File: config.mk
export PLATFORM = asap7
export DESIGN_NAME = pipe_stage_reg
export DESIGN_NICKNAME = d
export VERILOG_FILES = /design/src/rtl/pipe_stage_reg_pkg.sv /design/src/rtl/pipe_stage_reg.sv
export SDC_FILE = /design/constraint.sdc
export NUM_CORES = 1
export LEC_CHECK = 0
export BUFFER_PORTS_ARGS = -buffer_cell BUFx2_ASAP7_75t_R
export CAP_MARGIN = 30
export CORE_MARGIN = 1.2
export CORE_UTILIZATION = 46
export CORNER = BC
export DETAILED_ROUTE_END_ITERATION = 7
export GPL_TIMING_DRIVEN = 0
export PLACE_DENSITY = 0.72
export SETUP_SLACK_MARGIN = 30.0
export SYNTH_ARGS = -nofsm -noshare
export SYNTH_HDL_FRONTEND = slang
export SYNTH_SLANG_ARGS = --single-unit
File: constraint.sdc
# times in ps, capacitances in fF
create_clock -name clk -period 191 [get_ports clk]
set_input_delay 9.55 -clock clk [delete_from_list [all_inputs] [get_ports clk]]
set_output_delay 9.55 -clock clk [all_outputs]
set_load 2 [all_outputs]
File: src/rtl/pipe_stage_reg_pkg.sv
// pipe_stage_reg_pkg: stage-bundle typedefs and skid-entry state encoding for pipe_stage_reg.
// Revision 1.0 - initial release
`default_nettype none

package pipe_stage_reg_pkg;

  typedef enum logic [1:0] {
    WB_ALU = 2'd0,
    WB_MEM = 2'd1,
    WB_PC4 = 2'd2,
    WB_CSR = 2'd3
  } wb_src_e;

  typedef enum logic [2:0] {
    MEM_NONE = 3'd0,
    MEM_LB   = 3'd1,
    MEM_LH   = 3'd2,
    MEM_LW   = 3'd3,
    MEM_SB   = 3'd4,
    MEM_SH   = 3'd5,
    MEM_SW   = 3'd6
  } mem_op_e;

  typedef enum logic [1:0] {
    CSR_NONE = 2'd0,
    CSR_RW   = 2'd1,
    CSR_RS   = 2'd2,
    CSR_RC   = 2'd3
  } csr_op_e;

  typedef struct packed {
    logic [31:0] pc;
    logic [31:0] instr;
  } if_id_t;

  typedef struct packed {
    logic [31:0] pc;
    logic [31:0] rs1_val;
    logic [31:0] rs2_val;
    logic [31:0] imm;
    logic [4:0]  rd;
    logic [3:0]  alu_op;
    wb_src_e     wb_src;
    mem_op_e     mem_op;
    csr_op_e     csr_op;
    logic [11:0] csr_addr;
  } id_ex_t;

  typedef struct packed {
    logic [31:0] result;
    logic [31:0] store_val;
    logic [4:0]  rd;
    wb_src_e     wb_src;
    logic [31:0] pc;
    mem_op_e     mem_op;
    csr_op_e     csr_op;
    logic [11:0] csr_addr;
  } ex_m1_t;

  typedef struct packed {
    logic [31:0] result;
    logic [4:0]  rd;
    wb_src_e     wb_src;
    logic [31:0] pc;
    mem_op_e     mem_op;
    csr_op_e     csr_op;
    logic [11:0] csr_addr;
  } m1_m2_t;

  typedef struct packed {
    logic [31:0] wb_val;
    logic [4:0]  rd;
    logic        we;
  } m2_wb_t;

  // Entry state is {main_v, skid_v}; the low bit alone drives in_ready.
  localparam logic [1:0] ST_EMPTY = 2'b00;
  localparam logic [1:0] ST_FULL  = 2'b10;
  localparam logic [1:0] ST_SKID  = 2'b11;

  function automatic logic is_load(input mem_op_e op);
    return (op == MEM_LB) || (op == MEM_LH) || (op == MEM_LW);
  endfunction

  function automatic logic is_store(input mem_op_e op);
    return (op == MEM_SB) || (op == MEM_SH) || (op == MEM_SW);
  endfunction

endpackage

`default_nettype wire

File: src/rtl/pipe_stage_reg.sv
// pipe_stage_reg: parametrised valid/ready pipeline register with optional skid entry and stall counter.
// Revision 1.0 - initial release
`default_nettype none

module pipe_stage_reg
  import pipe_stage_reg_pkg::*;
#(
  parameter int unsigned DATA_W      = 32,
  parameter int unsigned SKID_EN     = 1,
  parameter int unsigned CLR_ON_FLSH = 1,
  parameter int unsigned CNT_W       = 16
) (
  input  logic              clk,
  input  logic              nrst,
  input  logic              flush,
  input  logic              in_valid,
  output logic              in_ready,
  input  logic [DATA_W-1:0] in_data,
  output logic              out_valid,
  input  logic              out_ready,
  output logic [DATA_W-1:0] out_data,
  output logic [CNT_W-1:0]  stall_cnt,
  input  logic              cnt_clr
);

  logic w_in_fire;
  logic w_out_fire;

  assign w_in_fire  = in_valid & in_ready;
  assign w_out_fire = out_valid & out_ready;

  generate
    if (SKID_EN != 0) begin : g_skid
      logic [1:0]        state_q, state_d;
      logic [DATA_W-1:0] main_q, main_d;
      logic [DATA_W-1:0] skid_q, skid_d;

      always_comb begin
        state_d = state_q;
        main_d  = main_q;
        skid_d  = skid_q;
        if (flush) begin
          // Any in_fire this cycle is dropped; out_fire has already been seen downstream.
          state_d = ST_EMPTY;
          if (CLR_ON_FLSH != 0) begin
            main_d = '0;
            skid_d = '0;
          end
        end else begin
          case (state_q)
            ST_EMPTY: begin
              if (w_in_fire) begin
                main_d  = in_data;
                state_d = ST_FULL;
              end
            end
            ST_FULL: begin
              if (w_out_fire) begin
                if (w_in_fire) begin
                  main_d = in_data;
                end else begin
                  state_d = ST_EMPTY;
                end
              end else if (w_in_fire) begin
                skid_d  = in_data;
                state_d = ST_SKID;
              end
            end
            ST_SKID: begin
              if (w_out_fire) begin
                main_d  = skid_q;
                state_d = ST_FULL;
              end
            end
            default: state_d = ST_EMPTY;
          endcase
        end
      end

      always_ff @(posedge clk or negedge nrst) begin
        if (!nrst) begin
          state_q <= ST_EMPTY;
          main_q  <= '0;
          skid_q  <= '0;
        end else begin
          state_q <= state_d;
          main_q  <= main_d;
          skid_q  <= skid_d;
        end
      end

      assign in_ready  = ~state_q[0];
      assign out_valid = state_q[1];
      assign out_data  = main_q;
    end else begin : g_single
      logic              main_v_q, main_v_d;
      logic [DATA_W-1:0] main_q, main_d;

      always_comb begin
        main_v_d = main_v_q;
        main_d   = main_q;
        if (flush) begin
          main_v_d = 1'b0;
          if (CLR_ON_FLSH != 0) begin
            main_d = '0;
          end
        end else if (w_in_fire) begin
          main_v_d = 1'b1;
          main_d   = in_data;
        end else if (w_out_fire) begin
          main_v_d = 1'b0;
        end
      end

      always_ff @(posedge clk or negedge nrst) begin
        if (!nrst) begin
          main_v_q <= 1'b0;
          main_q   <= '0;
        end else begin
          main_v_q <= main_v_d;
          main_q   <= main_d;
        end
      end

      assign in_ready  = ~main_v_q | out_ready;
      assign out_valid = main_v_q;
      assign out_data  = main_q;
    end
  endgenerate

  localparam logic [CNT_W-1:0] c_cnt_max = '1;

  logic [CNT_W-1:0] stall_q, stall_d;

  always_comb begin
    stall_d = stall_q;
    if (cnt_clr) begin
      stall_d = '0;
    end else if (out_valid && !out_ready && (stall_q != c_cnt_max)) begin
      stall_d = stall_q + CNT_W'(1);
    end
  end

  always_ff @(posedge clk or negedge nrst) begin
    if (!nrst) begin
      stall_q <= '0;
    end else begin
      stall_q <= stall_d;
    end
  end

  assign stall_cnt = stall_q;

endmodule

`default_nettype wire

==> results.json, run 1 <==
{
  "status": "complete, but fails checks",
  "violations": "setup timing",
  "drt_first_pass_iters": 4,
  "synth-seq-cells": 82,
  "sw_frac_of_total_pct": 31.71,
  "relSlewSlack_pct": 76.46,
  "wl_m2_um": 534,
  "fmax_mhz": 5004,
  "synth-warning-count": 1,
  "cts.clk_slew.worst_paths_ps": 18,
  "synth_ff_type": "DFFASRHQNx1",
  "fin_crit_sh_pct": 104.6,
  "rsz0062_at_grt": "true",
  "routedWlPerCell_um": 1.780,
  "dpl.cell_count": 678,
  "routed_wl_mm": 1.504,
  "avgSynthCellArea_um2": 0.1396,
  "grt_max_degree": 34,
  "cp_max_fo": 5,
  "fillerInstances": 590,
  "synthCells": 426,
  "grt.total_usage_pct": 9.650,
  "start_util_pct": 47.60,
  "clock_path_buffers": 2,
  "viasPerCell": 6.237,
  "p_sw_mw": 0.3771,
  "synth.top_cell.area_share_pct": 52.27,
  "core_area_um2": 124.9,
  "m3_length_um": 759,
  "fin_util_pct": 73.66,
  "port_buffers": 87,
  "path_class": "reg2reg",
  "die_y_um": 13.77,
  "reg2reg_slack_ps": -9,
  "yosysSeqAreaShare_pct": 52.27,
  "worst_pin_slew_ps": 75.33,
  "internal_power_mw": 0.8122,
  "min_from": "flush",
  "async_flop_share_pct": 100.0,
  "cts_tree": "built",
  "seqPwrFrac_pct": 37.8,
  "drive_gt1_share_pct": 49.28,
  "h-tree-depth": 3,
  "wl_m4_um": 155,
  "hold_class": "in2reg",
  "drt_iter0_drc": 101,
  "combPwrFrac_pct": 24.8,
  "grt_overflow_total": 0,
  "numCtsBuffers": 9,
  "holdPathEnd": "g_skid.skid_q[30]",
  "maxSlewViolCount": 0,
  "yosysMostFrequentCell": "INVx1",
  "required_ps": 235,
  "dieArea_um2": 189.6,
  "final-setup-viol-count": 15,
  "ant_nets": 0,
  "synth_common_cells": "INVx1, DFFASRHQNx1, AO21x1",
  "nets": 797,
  "dr_total_vias": 5270,
  "rr_worst_depth": 6,
  "synth_cell_types": 25,
  "dp_hpwl_um": 919.7,
  "synth_top_area_cell": "DFFASRHQNx1",
  "antenna_cells": 0,
  "skew_ps": 2.677,
  "rows": 41,
  "cp_data_arrival_time_ps": 244,
  "clock-sinks": 82,
  "root_buffer": "BUFx4",
  "power_mw": 1.189,
  "fp.dieW_um": 13.77,
  "clockPowerShare_pct": 37.5,
  "tns_ps": -66.99,
  "min_path_cells": 4,
  "boundaryPins": 88,
  "finalHoldViolCount": 0,
  "grt_pass1_vias": 4942,
  "setup_ws_ps": -8.828,
  "hold_ws_ps": 2.235,
  "finalCriticalPeriod_ps": 199.8,
  "grt_pass1_wl_mm": 2.404,
  "timing.rr.end": "stall_cnt[13]",
  "peakVddDrop_v": 0.008376,
  "power_density_mw_per_mm2": 12920,
  "synth_area_leaders": "DFFASRHQNx1, AO21x1, AO22x1",
  "cp-end-kind": "register",
  "maxCapViolCount": 0,
  "clk_latency_ps": 48,
  "area_growth_syn_to_layout_pct": 54.74,
  "layoutNonFillerInstCount": 845,
  "reg2reg_from": "stall_cnt[5]",
  "drc": 0,
  "synthesis.area_um2": 59.47,
  "leakagePower_nw": 52.93,
  "start_kind": "register",
  "gp_congestion": 0.5125
}
[registers in the layout (all words and copies together) (netlist names)]
register and cells:
g_skid.skid_q 32, g_skid.state_q 2, out_data 32, stall_cnt 16
[worst max path at each step]
stage	startpoint	to	slack [ps]	cells after the start
floorplan	stall_cnt[5]	stall_cnt[6]	-12	6
global placement	stall_cnt[5]	stall_cnt[6]	-22	6
detailed placement	stall_cnt[6]	stall_cnt[6]	-23	6
CTS	stall_cnt[13]	stall_cnt[13]	-6	6
global route	stall_cnt[5]	stall_cnt[13]	-11	6
finish	stall_cnt[5]	stall_cnt[13]	-9	6
[per-layer routing]
metal,global-route usage (%),up-vias,share of wire [%]
M1,-,1975,-
M7,0,-,0
M3,19.33,362,50
M2,22.05,2875,36
M4,2.658,58,10
M5,3.360,0,3.6
M6,0,0,0
[layout by cell type (no fill, tap or decap)]
master / synthesis / layout
OA21x2: 5 / 5
AND2x2: 4 / 3
NOR2x1: 37 / 5
TIEHIx1: 1 / 82
DFFASRHQNx1: 82 / 82
BUFx3: 1 / 22
OR5x1: 2 / 2
BUFx12f: 0 / 11
AO22x2: 0 / 32
BUFx6f: 1 / 25
BUFx8: 0 / 3
INVx3: 0 / 3
AO21x1: 72 / 72
NAND2x1: 3 / 3
BUFx2: 25 / 206
BUFx12: 0 / 1
OR2x2: 6 / 6
NOR3x1: 1 / 1
BUFx4: 0 / 9
OR4x1: 2 / 2
INVx2: 0 / 1
AND2x4: 0 / 1
INVx1: 86 / 83
OAI21x1: 6 / 6
AOI21x1: 4 / 4
AND4x2: 1 / 1
XNOR2x2: 2 / 2
OR3x2: 1 / 1
BUFx4f: 0 / 3
AOI211x1: 1 / 1
BUFx16f: 0 / 2
OR3x1: 8 / 8
OA211x2: 7 / 7
AND3x1: 36 / 36
NOR2x2: 0 / 32
[what timing repair did]
| action | 4_1_cts | 5_1_grt |
|---|---|---|
| pin swaps | 10 | 24 |
| resized for setup | 85 | 45 |
| hold buffers | 110 | 0 |
| cloned | 11 | 3 |
| endpoints found under the hold margin | 91 | 0 |
| endpoints found under the setup margin | 78 | 82 |
| setup buffers | 25 | 3 |
[power by group through the flow]
stage | Sequential (mW) | Clock [mW] | Combinational (mW)
2_1_floorplan | 0.459 | 0 | 0.136
5_1_grt | 0.450 | 0.467 | 0.309
3_5_place_dp | 0.460 | 0 | 0.216
4_1_cts | 0.448 | 0.445 | 0.289
6_report | 0.449 | 0.445 | 0.295
3_3_place_gp | 0.460 | 0 | 0.209
[layout make-up]
cell class	count	area, um^2	share of cell area [%]
Timing Repair Buffer	241	20.27	22.02
Tie cell	82	3.587	3.897
Sequential cell	82	31.08	33.78
Clock buffer	14	1.750	1.901
Buffer	27	4.126	4.484
Tap cell	82	2.391	2.598
Inverter	86	3.835	4.167
Clock inverter	1	0.07290	0.07921
Multi-Input combinational cell	230	24.92	27.08
[kinds of logic (layout without fill, tap and decap cells)]
group	Yosys count	in the layout	synth area share (%)
flops	82	82	52.27
other cells	1	82	0.07355
buf+inv	113	369	9.782
xor+xnor	2	2	0.5393
simple gates	101	101	15.20
compound gates	127	127	22.14
[per-stage QoR]
step	worst slack [ps]	cell area, um^2
finish	-8.828	92.03
detailed placement	-23.48	73.34
CTS	-6.323	89.14
global placement	-21.83	72.70
floorplan	-11.62	63.96
global route	-11.12	92.03
[worst max-delay path: stages, from the launching register on]
cell and delay, ps:
DFFASRHQNx1 46, OR3x2 28, OR5x1 43, OA21x2 24, BUFx6f 15, AO21x1 14, OA211x2 25
Note: power is estimated with default switching activity, not from simulation.
==> run 2, diff against run 1 <==
--- a/config.mk
+++ b/config.mk
@@ -5,14 +5,16 @@
 export SDC_FILE = /design/constraint.sdc
 export NUM_CORES = 1
 export LEC_CHECK = 0
+export ABC_AREA = 1
 export BUFFER_PORTS_ARGS = -buffer_cell BUFx2_ASAP7_75t_R
 export CAP_MARGIN = 30
 export CORE_MARGIN = 1.2
 export CORE_UTILIZATION = 46
 export CORNER = BC
+export CTS_CLUSTER_SIZE = 12
 export DETAILED_ROUTE_END_ITERATION = 7
 export GPL_TIMING_DRIVEN = 0
-export PLACE_DENSITY = 0.72
+export PLACE_DENSITY = 0.69
 export SETUP_SLACK_MARGIN = 30.0
 export SYNTH_ARGS = -nofsm -noshare
 export SYNTH_HDL_FRONTEND = slang
==> constraint.sdc (replaced) <==
# times in ps, capacitances in fF
create_clock -name clk -period 239 [get_ports clk]
set_input_delay 11.95 -clock clk [delete_from_list [all_inputs] [get_ports clk]]
set_output_delay 11.95 -clock clk [all_outputs]
set_load 2 [all_outputs]
==> results.json, run 2 <==
{
  "core_area_um2": 142.4,
  "cp_max_fo": 10,
  "cts_tree": "built",
  "ctsResizeCount": 0,
  "grt_pass1_vias": 4992,
  "drt_iter0_drc": 76,
  "synth_cell_types": 25,
  "synth_top_area_cell": "DFFASRHQNx1",
  "cts.clk_slew.worst_paths_ps": 19,
  "finalCriticalPeriod_ps": 204.2,
  "synthesis.area_um2": 66.59,
  "maxCapViolCount": 0,
  "clock_path_buffers": 2,
  "clock-sinks": 82,
  "antenna_cells": 0,
  "start_util_pct": 46.75,
  "fin_crit_sh_pct": 85.45,
  "synth_common_cells": "INVx1, DFFASRHQNx1, OA21x2",
  "hold_ws_ps": 1.402,
  "grt_overflow_total": 0,
  "routedWlPerCell_um": 1.612,
  "finalHoldViolCount": 0,
  "fin_area_um2": 89.17,
  "grt_max_degree": 30,
  "synth_area_leaders": "DFFASRHQNx1, OA21x2, NOR2x1",
  "final_cell_mix": "BUFx2, INVx1, DFFASRHQNx1, TIEHIx1, OA21x2",
  "fillerInstances": 780,
  "final-seq-area_um2": 31.08,
  "fp.dieW_um": 14.43,
  "cp_data_arrival_time_ps": 239,
  "yosysMostFrequentCell": "INVx1",
  "gp_congestion": 0.5261,
  "rsz0062_at_grt": "false",
  "numCtsBuffers": 9,
  "area_growth_syn_to_layout_pct": 33.92,
  "skew_ps": 2.824,
  "h-tree-depth": 3,
  "peakVddDrop_v": 0.004246,
  "final-setup-viol-count": 0,
  "path_class": "reg2reg",
  "place_area_um2": 79.61,
  "grt.total_usage_pct": 8.449,
  "required_ps": 274,
  "synth-warning-count": 1,
  "status": "finished, final reports clean",
  "dieArea_um2": 208.3,
  "rows": 44,
  "grt_pass1_wl_mm": 2.301,
  "cp-end-kind": "register",
  "synth.top_cell.area_share_pct": 46.68,
  "clk_latency_ps": 48,
  "viasPerCell": 6.003,
  "die_y_um": 14.43,
  "fmax_mhz": 4897,
  "dr_total_vias": 5193,
  "tns_ps": 0,
  "dp_hpwl_mm": 1.000,
  "multi_input_area_um2": 28.81,
  "avgSynthCellArea_um2": 0.1359,
  "fin_util_pct": 62.61,
  "ant_nets": 0,
  "yosysSeqAreaShare_pct": 46.68,
  "drc": 0,
  "drt_first_pass_iters": 3,
  "synth-seq-cells": 82,
  "port_buffers": 86,
  "drive_gt1_share_pct": 41.83,
  "synth_ff_type": "DFFASRHQNx1",
  "worst_pin_slew_ps": 91.08,
  "nets": 810,
  "hold_class": "in2reg",
  "root_buffer": "BUFx4",
  "final_common_cell": "BUFx2",
  "maxSlewViolCount": 0,
  "async_flop_share_pct": 100.0,
  "routed_wl_mm": 1.394,
  "start_kind": "register",
  "leakagePower_nw": 42.24,
  "synthCells": 490,
  "relSlewSlack_pct": 71.54,
  "boundaryPins": 88,
  "power_density_mw_per_mm2": 13450
}
-- run 2: critical path, stage by stage (launching register included) --
cell,delay (ps)
DFFASRHQNx1,57
INVx1,17
OA21x2,22
INVx2,12
OA21x2,20
BUFx6f,16
BUFx6f,18
NOR2x1,9
AO21x1,12
-- run 2: final cells by class --
cell class | count | share of cell area (%)
tie | 82 | 4.022
sequential | 82 | 34.86
buffer | 27 | 2.632
timing repair buffer | 190 | 16.19
clock buffer | 14 | 2.077
clock inverter | 2 | 0.2126
inverter | 96 | 4.823
multi-input combinational | 284 | 32.31
tap | 88 | 2.878
-- run 2: worst paths after layout --
path	from	endpoint	slack [ps]	depth (start not counted)
setup / recovery	g_skid.state_q[0]	out_data[13]	35	8
hold / removal	in_data[5]	g_skid.skid_q[5]	1	4
setup reg to reg	g_skid.state_q[0]	out_data[13]	35	8
hold reg to reg	g_skid.skid_q[25]	g_skid.skid_q[25]	46	2
max in group asynchronous	nrst	g_skid.skid_q[28]	187	6
min in group asynchronous	nrst	out_data[6]	6	5
-- run 2: power breakdown --
part	switching (mW)	internal, mW
sequential	0.0369	0.411
combinational	0.195	0.177
clock	0.181	0.199
-- run 2: what timing repair did --
action                                 CTS  global route
hold buffers                            79            17
endpoints found under the hold margin   81            17
setup endpoints to repair                0            14
setup buffers                            0             6
-- run 2: per-layer routing --
layer	vias up	part of all wire, %	wire length (um)	global-route usage [%]
M5	0	4.2	58	3.452
M6	0	0	0	0
M7	-	0	0	0
M4	58	8.2	115	2.292
M2	2800	38	523	18.85
M3	269	50	697	16.80
M1	2066	-	-	-
-- run 2: cell families after synthesis --
| kind of cell | Yosys count | synth area share (%) |
|---|---|---|
| xor gates and xnor gates | 6 | 1.445 |
| and+or+nand+nor | 119 | 16.62 |
| other | 1 | 0.06569 |
| AOI/OAI and AO/OA | 159 | 25.20 |
| buffers and inverters | 123 | 9.985 |
| DFF | 82 | 46.68 |
-- run 2: per-stage QoR --
stage / worst slack (ps) / power, mW / instances
6_report: 34.78 / 1.199 / 865
5_1_grt: 28.22 / 1.243 / 865
4_1_cts: 34.57 / 1.194 / 842
3_5_place_dp: 35.79 / 0.7880 / 747
3_3_place_gp: 40.12 / 0.7795 / 745
2_1_floorplan: 50.13 / 0.6911 / 571
==> run 3, diff against run 2 <==
--- a/config.mk
+++ b/config.mk
@@ -11,6 +11,7 @@
 export CORE_MARGIN = 1.2
 export CORE_UTILIZATION = 46
 export CORNER = BC
+export CTS_BUF_LIST = BUFx2_ASAP7_75t_R BUFx4_ASAP7_75t_R BUFx8_ASAP7_75t_R
 export CTS_CLUSTER_SIZE = 12
 export DETAILED_ROUTE_END_ITERATION = 7
 export GPL_TIMING_DRIVEN = 0
==> results.json, run 3 (same netlist as run 2, synthesis figures left out) <==
{
  "h-tree-depth": 3,
  "cp_max_fo": 10,
  "hold_class": "in2reg",
  "start_util_pct": 46.75,
  "boundaryPins": 88,
  "port_buffers": 86,
  "setup_ws_ps": 34.75,
  "cp_top_family": "buffers and inverters",
  "die_y_um": 14.43,
  "grt_max_degree": 30,
  "start_kind": "register",
  "tns_ps": 0,
  "root_buffer": "BUFx4",
  "cp_data_arrival_time_ps": 239,
  "finalHoldViolCount": 0,
  "grt_pass1_vias": 4992,
  "grt_overflow_total": 0,
  "place_area_um2": 79.61,
  "drc": 0,
  "maxSlewViolCount": 0,
  "wl_m2_um": 521,
  "clk_latency_ps": 48,
  "drt_iter0_drc": 81,
  "drt_first_pass_iters": 3,
  "multi_input_area_um2": 28.81,
  "clock-sinks": 82,
  "relSlewSlack_pct": 71.56,
  "finalCriticalPeriod_ps": 204.3,
  "drive_gt1_share_pct": 41.83,
  "viasPerCell": 6.006,
  "ant_nets": 0,
  "path_class": "reg2reg",
  "gp_congestion": 0.5261,
  "final-setup-viol-count": 0,
  "routed_wl_mm": 1.394,
  "cp.buffers_inverters": 4,
  "leakagePower_nw": 42.04,
  "dr_total_vias": 5195,
  "slowest_stage": "DFFASRHQNx1",
  "fmax_mhz": 4896,
  "fin_crit_sh_pct": 85.46,
  "fin_area_um2": 89.00,
  "routedWlPerCell_um": 1.612,
  "ctsResizeCount": 0,
  "grt.total_usage_pct": 8.449,
  "grt_pass1_wl_mm": 2.301,
  "antenna_cells": 0,
  "skew_ps": 2.784,
  "dieArea_um2": 208.3,
  "nets": 810,
  "final-seq-area_um2": 31.08,
  "status": "finished, final reports clean",
  "numCtsBuffers": 9,
  "maxCapViolCount": 0,
  "m3_length_um": 698,
  "cp_cell_sequence": "INVx1 > OA21x2 > INVx2 > OA21x2 > BUFx6f > BUFx6f > NOR2x1 > AO21x1",
  "fillerInstances": 781,
  "dp_slack_ps": 35.79,
  "fp.dieW_um": 14.43,
  "worst_pin_slew_ps": 91.00,
  "rsz0062_at_grt": "false",
  "required_ps": 274,
  "dp_hpwl_mm": 1.000,
  "power_density_mw_per_mm2": 13180,
  "cp-end-kind": "register",
  "area_growth_syn_to_layout_pct": 33.65,
  "critPathMaxStageDelay_ps": 57,
  "rows": 44,
  "cts.clk_slew.worst_paths_ps": 19,
  "peakVddDrop_v": 0.004245,
  "final_cell_mix": "BUFx2, INVx1, DFFASRHQNx1, TIEHIx1, OA21x2",
  "clock_path_buffers": 2,
  "cts_tree": "built",
  "final_common_cell": "BUFx2",
  "wl_m4_um": 116,
  "core_area_um2": 142.4
}
## run 3: layer usage
metal / part of all wire, % / up-vias / track usage, %
M7: 0 / - / 0
M5: 4.1 / 0 / 3.452
M6: 0 / 0 / 0
M4: 8.3 / 56 / 2.292
M3: 50 / 274 / 16.80
M1: - / 2066 / -
M2: 37 / 2799 / 18.85
## run 3: final timing paths
kind	start	end	slack (ps)	depth (start not counted)
hold / removal	in_data[5]	g_skid.skid_q[5]	1	4
setup / recovery	g_skid.state_q[0]	out_data[13]	35	8
min in group asynchronous	nrst	out_data[6]	6	5
setup reg to reg	g_skid.state_q[0]	out_data[13]	35	8
max in group asynchronous	nrst	g_skid.skid_q[28]	188	6
hold reg to reg	g_skid.skid_q[25]	g_skid.skid_q[25]	46	2
## run 3: what timing repair did
item / in CTS / in global routing
hold buffers: 79 / 17
setup buffers: 0 / 6
endpoints found under the hold margin: 81 / 17
endpoints found under the setup margin: 0 / 14
## run 3: worst min-delay path: stages
cell    delay [ps]
BUFx2           11
BUFx2           13
BUFx2           12
AO32x1          15
## run 3: power by group
group / switching (mW) / total (mW) / internal (mW)
Clock: 0.181 / 0.353 / 0.172
Sequential: 0.0369 / 0.448 / 0.411
Combinational: 0.195 / 0.372 / 0.177
## run 3: metrics by stage
stage | instances | hold WS (ps) | power, mW | utilization (%)
after floorplan | 571 | -4.954 | 0.6911 | -
after global placement | 745 | 29.28 | 0.7795 | 55.45
after detailed placement | 747 | 29.36 | 0.7880 | 55.90
after CTS | 842 | 0.09396 | 1.167 | 61.25
after global routing | 865 | -0.2339 | 1.216 | 62.49
final | 865 | 1.427 | 1.173 | 62.49
## run 3: area by class of cell
class,instances,share of cell area [%]
plain buffers,27,2.638
multi-input cells,284,32.37
clock inverters,3,0.2785
repair buffers,190,16.22
inverters,96,4.833
tie cells,82,4.030
flip-flops and latches,82,34.93
clock buffers,13,1.818
well taps,88,2.883
